<file path="src/rtl/dp_pkg.sv">
// Shared definitions for the dot-product sequencer: FSM state encoding and
// the per-element cycle count derived from the multiplier/adder latencies.
package dp_pkg;

  typedef enum logic [2:0] {
    ST_IDLE  = 3'd0,
    ST_MUL   = 3'd1,
    ST_MUL_W = 3'd2,
    ST_ADD   = 3'd3,
    ST_ADD_W = 3'd4,
    ST_DONE  = 3'd5
  } dp_state_e;

  // One element costs an issue cycle plus the wait for each unit.
  function automatic int elem_cyc(input int fpm_delay, input int fpa_delay);
    return fpm_delay + fpa_delay + 2;
  endfunction

endpackage

</file>
<file path="src/rtl/dp_delay_timer.sv">
// Loadable up-counter used for both the multiplier and the adder waits;
// tc_o flags the final wait cycle so the FSM can capture the unit output.
module dp_delay_timer #(
  parameter int CNT_W = 3
) (
  input  logic             clk,
  input  logic             rst_i,
  input  logic             load_i,
  input  logic             en_i,
  input  logic [CNT_W-1:0] last_i,
  output logic             tc_o
);

  logic [CNT_W-1:0] cnt_q, cnt_d;

  always_comb begin
    cnt_d = cnt_q;
    if (load_i) begin
      cnt_d = '0;
    end else if (en_i) begin
      cnt_d = cnt_q + CNT_W'(1);
    end
  end

  always_ff @(posedge clk or posedge rst_i) begin
    if (rst_i) begin
      cnt_q <= '0;
    end else begin
      cnt_q <= cnt_d;
    end
  end

  assign tc_o = en_i && (cnt_q == last_i);

endmodule

</file>
<file path="src/rtl/dp_sequencer.sv">
// Time-multiplexes one external multiplier/adder pair to accumulate a
// PIXEL_N-term dot product, returning the sum with a one-cycle done pulse.
module dp_sequencer
  import dp_pkg::*;
#(
  parameter int PIXEL_N     = 10,
  parameter int WEIGHT_SIZE = 19,
  parameter int PIXEL_SIZE  = 10,
  parameter int VAL_SIZE    = 26,
  parameter int FPM_DELAY   = 6,
  parameter int FPA_DELAY   = 2
) (
  input  logic                          clk,
  input  logic                          GlobalReset,
  input  logic                          start,
  input  logic [PIXEL_N*PIXEL_SIZE-1:0] Pixels,
  input  logic [PIXEL_N*WEIGHT_SIZE-1:0] Weights,
  output logic                          ready,
  output logic                          done,
  output logic [VAL_SIZE-1:0]           value,
  output logic [WEIGHT_SIZE-1:0]        mul_weight,
  output logic [PIXEL_SIZE-1:0]         mul_pixel,
  input  logic [VAL_SIZE-1:0]           mul_result,
  output logic [VAL_SIZE-1:0]           add_port1,
  output logic [VAL_SIZE-1:0]           add_port2,
  input  logic [VAL_SIZE-1:0]           add_result
);

  localparam int IDX_W     = (PIXEL_N > 1) ? $clog2(PIXEL_N) : 1;
  localparam int MAX_DELAY = (FPM_DELAY > FPA_DELAY) ? FPM_DELAY : FPA_DELAY;
  localparam int CNT_W     = $clog2(MAX_DELAY + 1);

  localparam logic [IDX_W-1:0] LAST_IDX = IDX_W'(PIXEL_N - 1);
  localparam logic [CNT_W-1:0] MUL_LAST = CNT_W'(FPM_DELAY - 1);
  localparam logic [CNT_W-1:0] ADD_LAST = CNT_W'(FPA_DELAY - 1);

  dp_state_e state_q, state_d;

  logic [IDX_W-1:0]               idx_q, idx_d, idx_nxt;
  logic [VAL_SIZE-1:0]            acc_q, acc_d;
  logic [VAL_SIZE-1:0]            value_q, value_d;
  logic [PIXEL_N*PIXEL_SIZE-1:0]  pix_q, pix_d;
  logic [PIXEL_N*WEIGHT_SIZE-1:0] wgt_q, wgt_d;
  logic [WEIGHT_SIZE-1:0]         mul_weight_q, mul_weight_d;
  logic [PIXEL_SIZE-1:0]          mul_pixel_q, mul_pixel_d;
  logic [VAL_SIZE-1:0]            add_port1_q, add_port1_d;
  logic [VAL_SIZE-1:0]            add_port2_q, add_port2_d;

  logic [PIXEL_SIZE-1:0]          nxt_pixel;
  logic [WEIGHT_SIZE-1:0]         nxt_weight;

  logic             tmr_load;
  logic             tmr_en;
  logic [CNT_W-1:0] tmr_last;
  logic             tmr_tc;
  logic             last_elem;

  dp_delay_timer #(
    .CNT_W (CNT_W)
  ) u_timer (
    .clk    (clk),
    .rst_i  (GlobalReset),
    .load_i (tmr_load),
    .en_i   (tmr_en),
    .last_i (tmr_last),
    .tc_o   (tmr_tc)
  );

  assign idx_nxt   = idx_q + IDX_W'(1);
  assign last_elem = (idx_q == LAST_IDX);

  // Operand mux for the element issued after the current one.
  always_comb begin
    nxt_pixel  = '0;
    nxt_weight = '0;
    for (int i = 0; i < PIXEL_N; i++) begin
      if (idx_nxt == IDX_W'(i)) begin
        nxt_pixel  = pix_q[i*PIXEL_SIZE +: PIXEL_SIZE];
        nxt_weight = wgt_q[i*WEIGHT_SIZE +: WEIGHT_SIZE];
      end
    end
  end

  always_ff @(posedge clk or posedge GlobalReset) begin
    if (GlobalReset) begin
      state_q <= ST_IDLE;
    end else begin
      state_q <= state_d;
    end
  end

  always_comb begin
    state_d = state_q;
    case (state_q)
      ST_IDLE:  if (start) state_d = ST_MUL;
      ST_MUL:   state_d = ST_MUL_W;
      ST_MUL_W: if (tmr_tc) state_d = ST_ADD;
      ST_ADD:   state_d = ST_ADD_W;
      ST_ADD_W: if (tmr_tc) state_d = last_elem ? ST_DONE : ST_MUL;
      ST_DONE:  state_d = ST_IDLE;
      default:  state_d = ST_IDLE;
    endcase
  end

  always_comb begin
    ready    = (state_q == ST_IDLE);
    done     = (state_q == ST_DONE);
    tmr_load = (state_q == ST_MUL) || (state_q == ST_ADD);
    tmr_en   = (state_q == ST_MUL_W) || (state_q == ST_ADD_W);
    tmr_last = (state_q == ST_MUL_W) ? MUL_LAST : ADD_LAST;
  end

  // Operands are registered on entry to MUL/ADD so the external units see
  // them for the whole issue cycle plus the following wait.
  always_comb begin
    idx_d        = idx_q;
    acc_d        = acc_q;
    value_d      = value_q;
    pix_d        = pix_q;
    wgt_d        = wgt_q;
    mul_weight_d = mul_weight_q;
    mul_pixel_d  = mul_pixel_q;
    add_port1_d  = add_port1_q;
    add_port2_d  = add_port2_q;
    case (state_q)
      ST_IDLE: begin
        if (start) begin
          pix_d        = Pixels;
          wgt_d        = Weights;
          acc_d        = '0;
          idx_d        = '0;
          mul_pixel_d  = Pixels[PIXEL_SIZE-1:0];
          mul_weight_d = Weights[WEIGHT_SIZE-1:0];
        end
      end
      ST_MUL_W: begin
        if (tmr_tc) begin
          add_port1_d = acc_q;
          add_port2_d = mul_result;
        end
      end
      ST_ADD_W: begin
        if (tmr_tc) begin
          acc_d = add_result;
          if (last_elem) begin
            value_d = add_result;
          end else begin
            idx_d        = idx_nxt;
            mul_pixel_d  = nxt_pixel;
            mul_weight_d = nxt_weight;
          end
        end
      end
      default: ;
    endcase
  end

  always_ff @(posedge clk or posedge GlobalReset) begin
    if (GlobalReset) begin
      idx_q        <= '0;
      acc_q        <= '0;
      value_q      <= '0;
      pix_q        <= '0;
      wgt_q        <= '0;
      mul_weight_q <= '0;
      mul_pixel_q  <= '0;
      add_port1_q  <= '0;
      add_port2_q  <= '0;
    end else begin
      idx_q        <= idx_d;
      acc_q        <= acc_d;
      value_q      <= value_d;
      pix_q        <= pix_d;
      wgt_q        <= wgt_d;
      mul_weight_q <= mul_weight_d;
      mul_pixel_q  <= mul_pixel_d;
      add_port1_q  <= add_port1_d;
      add_port2_q  <= add_port2_d;
    end
  end

  assign value      = value_q;
  assign mul_weight = mul_weight_q;
  assign mul_pixel  = mul_pixel_q;
  assign add_port1  = add_port1_q;
  assign add_port2  = add_port2_q;

endmodule
</file>
<file path="config.mk">
export PLATFORM = asap7
export DESIGN_NAME = dp_sequencer
export DESIGN_NICKNAME = d
export VERILOG_FILES = /design/src/rtl/dp_pkg.sv /design/src/rtl/dp_delay_timer.sv /design/src/rtl/dp_sequencer.sv
export SDC_FILE = /design/constraint.sdc
export NUM_CORES = 1
export LEC_CHECK = 0
export BUFFER_PORTS_ARGS = -buffer_cell BUFx2_ASAP7_75t_R
export CAP_MARGIN = 20
export CORE_ASPECT_RATIO = 1.1
export CORE_MARGIN = 1
export CORE_UTILIZATION = 50
export CORNER = BC
export DETAILED_ROUTE_END_ITERATION = 6
export GPL_ROUTABILITY_DRIVEN = 0
export PLACE_DENSITY = 0.74
export SYNTH_ARGS = -nofsm -noshare
export SYNTH_HDL_FRONTEND = slang
export SYNTH_SLANG_ARGS = --single-unit
export TNS_END_PERCENT = 5
</file>
<file path="constraint.sdc">
# times in ps, capacitances in fF
create_clock -name clk -period 1360 [get_ports clk]
set_clock_uncertainty 15 [all_clocks]
set_input_delay 204 -clock clk [delete_from_list [all_inputs] [get_ports clk]]
set_output_delay 204 -clock clk [all_outputs]
set_load 10 [all_outputs]
</file>
==> flow_summary.yaml, run 1 <==
clocking:
  root_buffer: "BUFx8"
  clk_path_buf_depth: 3
  htree_levels: 1
  cts_tree: "done"
  postCtsSetupBuffers: 0
  cts_resized: 0
  cts_sinks: 433
  ctsHoldBuffers: 0
  insertion_delay_ps: 78
  path_clk_slew_ps: 15
  numCtsBuffers: 22
routing:
  drt_wl_total_microns: 7450
  wl_m4_microns: 1090
  drtIter0Drc: 555
  num_vias: 21944
  wl_per_cell_microns: 2.52
  dr.pass1.iters: 4
  route.m3.wl_microns: 3300
  wl_m2_microns: 2660
  drt-vias-per-instance: 7.43
  ant_nets: 0
  drcViolationCount: 0
sta:
  finalHoldViolations: 0
  worst_pin_slew_ps: 470
  setup_tns_ps: 0
  fin_ws_ps: 710
  post-route-period-util_pct: 47.8
  fin_crit_ps: 650
  rsz0062_at_grt: "no"
  setup_viol: 0
  drv_slew: 167
  slew_headroom_pct: -47.0
  max_freq_mhz: 1540
cells_and_area:
  layout_common_cells: "BUFx2 (454), DFFASRHQNx1 (433), TIEHIx1 (433), OA21x2 (399), NAND2x1 (321)"
  synthToLayoutAreaGrowth_pct: 18.3
  layout-drive-gt1-share_pct: 39.6
  nets: 3093
  seq_area_sq_um: 164
  diodes: 0
  multiInputGateArea_sq_um: 125
  fillerInstances: 3106
  final_common_cell: "BUFx2"
global_routing:
  grt-ovfl-total: 0
  first_global_vias: 19717
  grt_use_total_pct: 12.0
  grt_max_degree: 145
  grt_first_pass_wirelength_microns: 11200
power_and_ir_drop:
  power_density_nw_per_um2: 6400
  ir_worst_vdd_mv: 1.98
  p_leak_nw: 181
worst_setup_path:
  cp_slowest_cell: "OR3x4"
  path_max_fanout: 144
  cp-start-kind: "input port"
  rrSetupSlack_ps: 745
  cp.required_ps: 1397
  arrival_ps: 687
  worstSetupPathType: "input port to register"
  slowest_delay_ps: 54
  timing.critical_path.buf_inv: 4
  cp_cell_sequence: "BUFx2, INVx1, OR3x4, BUFx6f, BUFx6f, NAND2x1, OA21x2"
  path_delay_family: "buffers and inverters"
  critPathMostFrequentCell: "BUFx6f"
  critPathCaptureType: "register"
logic_synthesis:
  synth_seq_area_share_pct: 53.0
  async_flop_share_pct: 100
  syn_area_per_cell_sq_um: 0.156
  ys_seq_elements: 433
  synth_area_sq_um: 310
  synth_cell_types: 36
  ys.flop_type: "DFFASRHQNx1"
  yosys_warnings: 1
  synthCells: 1982
status:
  violations: "slew limit"
  outcome: "complete, but fails checks"
placed_design:
  post-dp-hpwl_microns: 5420
  port_buffers: 453
  dp_worst_setup_slack_ps: 807
die:
  dieWidth_microns: 25.7
  rows: 96
  start_util_pct: 50.5
  die_area_sq_um: 723
  core_sq_um: 613
  die_y_microns: 28.1
  ios: 454
worst_hold_path:
  hold_class: "register to register"
flow_run:
  max_cap_viol_count: 0
-- power by group --
group | switching (mW) | leakage, nW | internal, mW
sequential | 0.162 | 51.5 | 0.790
clock | 0.164 | 9.19 | 0.187
combinational | 0.554 | 120 | 0.487
-- flip-flops by register name, summed over array words and instances (netlist names), 10 cells and up --
register,cells
pix_q,100
value,26
wgt_q,190
add_port1,26
add_port2,26
mul_weight,19
mul_pixel,10
acc_q,26
-- cell type report --
class / count / share of cell area (%)
clock buffers: 34 / 2.46
multi-input cells: 1222 / 34.3
tie cells: 433 / 5.17
inverters: 168 / 2.02
flip-flops and latches: 433 / 44.8
well taps: 192 / 1.53
repair buffers: 468 / 9.63
clock inverters: 5 / 0.123
-- final timing paths --
check | start | endpoint | cells past startpoint
max | start | wgt_q[122] | 7
max in group asynchronous | GlobalReset | mul_pixel[3] | 4
max reg2reg | state_q[2] | wgt_q[122] | 6
min reg2reg | mul_weight[16] | mul_weight[16] | 1
min in group asynchronous | GlobalReset | value[13] | 2
min | mul_weight[16] | mul_weight[16] | 1
-- worst reg2reg max path: stages (launching register included) --
cell         delay, ps
DFFASRHQNx1         71
INVx1               39
OR3x4               66
BUFx6f              55
BUFx6f             133
NAND2x1            197
OA21x2              22
-- layer usage --
metal / global-route usage [%] / up-vias / share of wire [%]
M1: - / 7813 / -
M4: 4.37 / 274 / 15
M5: 3.67 / 8 / 5.0
M7: 0 / - / 0.054
M3: 22.1 / 1697 / 44
M6: 0.111 / 2 / 0.13
M2: 29.7 / 12150 / 36
-- cell usage after synthesis, drive strengths merged, types with 13 or more instances --
library cell	number	area, sq um
AND3	52	4.56
OR2	51	4.46
OA21	399	40.7
NOR2	29	2.60
AOI21	27	3.15
OA22	61	8.89
OAI22	58	8.46
AO32	15	1.75
BUF	158	12.6
INV	168	7.38
AO21	65	5.70
OA33	16	2.33
OAI21	40	4.67
OR4	13	1.33
DFFASRHQN	433	164
NAND2	323	28.4
OA211	34	3.97
-- per-stage QoR --
| step | instances | instance area, sq um | power [mW] | hold slack, ps | util (%) |
|---|---|---|---|---|---|
| 2_1_floorplan | 2414 | 328 | 1.86 | 22.3 | - |
| 4_1_cts | 2953 | 366 | 2.33 | 23.9 | 59.6 |
| 5_1_grt | 2955 | 366 | 2.40 | 25.0 | 59.7 |
| 3_5_place_dp | 2914 | 356 | 1.98 | 23.8 | 58.1 |
| 6_report | 2955 | 366 | 2.35 | 23.6 | 59.7 |
| 3_3_place_gp | 2913 | 356 | 1.97 | 23.5 | 58.1 |
-- logic make-up after synthesis --
group	synth area share (%)
AO/OA/AOI/OAI	26.3
buffers and inverters	6.44
XOR/XNOR	0.104
flip-flops	53.0
AND/OR/NAND/NOR	14.1
other	0.0141
No activity file was read; power rests on OpenSTA's default activity.
==> inputs of run 2 (changes only) <==
- PLACE_DENSITY: 0.74 -> 0.77
- clock period: 1360 -> 560 ps (I/O delays scaled with it)
==> run 2 against run 1 <==
The run now ends clean; combinational power grew 140%; die area did not move; sequential power grew 140%; sequential cell count stayed put; total power grew 140%; core utilization up 0.40 points; clock-buffer cell count increased by 3; first-iteration DRC count grew 27%; hold slack got worse by 20 ps; clock power rose to 2.5 times the previous value; global-route usage hardly changed; non-clock buffer count rose by 21; critical endpoint is now pix_q[51]; largest power group unchanged.
==> flow_summary.yaml, run 2 (synthesized netlist as in run 1, its figures left out) <==
cells_and_area:
  final_util_pct: 60.1
  diodes: 0
  multiInputGateArea_sq_um: 125
  fillerInstances: 3005
  layoutNonFillerInstCount: 2977
  final_common_cell: "BUFx2"
  seq_area_sq_um: 164
  nets: 3115
  largest_reg_flops: 190
  top_register: "wgt_q"
  layout-drive-gt1-share_pct: 40.0
  layout_common_cells: "BUFx2 (455), DFFASRHQNx1 (433), TIEHIx1 (433), OA21x2 (399), NAND2x1 (321)"
  reg_top3: "wgt_q (190), pix_q (100)"
  synthToLayoutAreaGrowth_pct: 19.1
power_and_ir_drop:
  clock_power_share_pct: 15.5
  p_int_mw: 3.54
  netSwitchingFraction_pct: 37.9
  ir_worst_vdd_mv: 4.10
  p_sw_mw: 2.16
  power_density_nw_per_um2: 15400
  power_frac_seq_pct: 40.6
  combPwrFrac_pct: 43.9
  p_leak_nw: 184
worst_setup_path:
  slowest_delay_ps: 84
  rrSetupSlack_ps: 174
  reg2reg_to: "pix_q[51]"
  crit_start: "state_q[2]"
  cp-start-kind: "register"
  arrival_ps: 426
  worstSetupPathType: "register to register"
  cp.required_ps: 599
  cp_slowest_cell: "OR3x4"
  cp_cell_sequence: "INVx1, OR3x4, BUFx6f, NAND2x1, OA21x2"
  critPathCaptureType: "register"
  r2r-start: "state_q[2]"
  cp-endpoint: "pix_q[51]"
  r2r_cells: 5
  path_max_fanout: 82
clocking:
  cts_resized: 0
  cts_sinks: 433
  clk_path_buf_depth: 3
  postCtsSetupBuffers: 0
  htree_levels: 1
  insertion_delay_ps: 73
  ctsHoldBuffers: 0
  root_buffer: "BUFx8"
  path_clk_slew_ps: 20
  numCtsBuffers: 23
  cts_tree: "done"
routing:
  drt_wl_total_microns: 7470
  drcViolationCount: 0
  ant_nets: 0
  num_vias: 22245
  drtIter0Drc: 707
  drt-vias-per-instance: 7.47
  wl_per_cell_microns: 2.51
  dr.pass1.iters: 5
sta:
  post-route-period-util_pct: 69.0
  setup_viol: 0
  fin_crit_ps: 386
  drv_slew: 0
  max_freq_mhz: 2590
  slew_headroom_pct: 24.5
  finalHoldViolations: 0
  worst_pin_slew_ps: 241
  fin_ws_ps: 174
  rsz0062_at_grt: "no"
  setup_tns_ps: 0
global_routing:
  grt_use_total_pct: 12.1
  grt_max_degree: 104
  first_global_vias: 20006
  grt-ovfl-total: 0
  grt_first_pass_wirelength_microns: 11300
die:
  ios: 454
  die_area_sq_um: 723
  core_sq_um: 613
  die_y_microns: 28.1
  dieWidth_microns: 25.7
  start_util_pct: 50.5
  rows: 96
placed_design:
  post-dp-hpwl_microns: 5630
  dpl.cell_count: 2936
  dp_worst_setup_slack_ps: 205
  port_buffers: 453
worst_hold_path:
  hold_class: "input port to async pin"
status:
  outcome: "completed"
flow_run:
  max_cap_viol_count: 0
## run 2: final cells by class
cell class / count / share of cell area [%]
Inverter: 168 / 2.02
Clock buffer: 37 / 2.59
Multi-Input combinational cell: 1222 / 34.0
Sequential cell: 433 / 44.5
Tie cell: 433 / 5.14
Timing Repair Buffer: 489 / 10.1
Clock inverter: 3 / 0.0712
Tap cell: 192 / 1.52
## run 2: worst min path at each step
stage | from | to
3_3_place_gp | wgt_q[38] | wgt_q[38]
3_5_place_dp | wgt_q[51] | wgt_q[51]
5_1_grt | Weights[179] | wgt_q[179]
6_report | GlobalReset | add_port1[15]
4_1_cts | Weights[139] | wgt_q[139]
2_1_floorplan | pix_q[20] | pix_q[20]
## run 2: layer usage
layer | vias up | part of all wire, % | global-route usage (%) | wire length, microns
M1 | 7857 | - | - | -
M2 | 12265 | 36 | 30.4 | 2680
M3 | 1851 | 45 | 22.3 | 3380
M4 | 268 | 14 | 3.83 | 1050
M5 | 4 | 4.6 | 3.42 | 346
M6 | 0 | 0.11 | 0.00850 | 8
M7 | - | 0 | 0.0154 | 0
## run 2: stage by stage
stage          cell area, sq um  power [mW]  hold slack (ps)
6_report                    369        5.69             3.61
5_1_grt                     369        5.84             2.75
4_1_cts                     368        5.69             3.35
3_5_place_dp                359        4.82             23.7
3_3_place_gp                358        4.78             23.6
2_1_floorplan               328        4.48             22.3
## run 2: worst max-delay path, delay by kind of cell (launching register included)
family                 cells  cell delay, ps
AND/OR/NAND/NOR            2             109
AO/OA/AOI/OAI              1              19
buffers and inverters      2              85
flip-flops                 1              71
## run 2: power by group through the flow
stage	Clock, mW	Combinational, mW	Sequential, mW
after global placement	0	2.45	2.33
after global routing	0.915	2.59	2.34
final	0.880	2.50	2.31
after detailed placement	0	2.48	2.34
after CTS	0.885	2.49	2.31
after floorplan	0	2.17	2.30
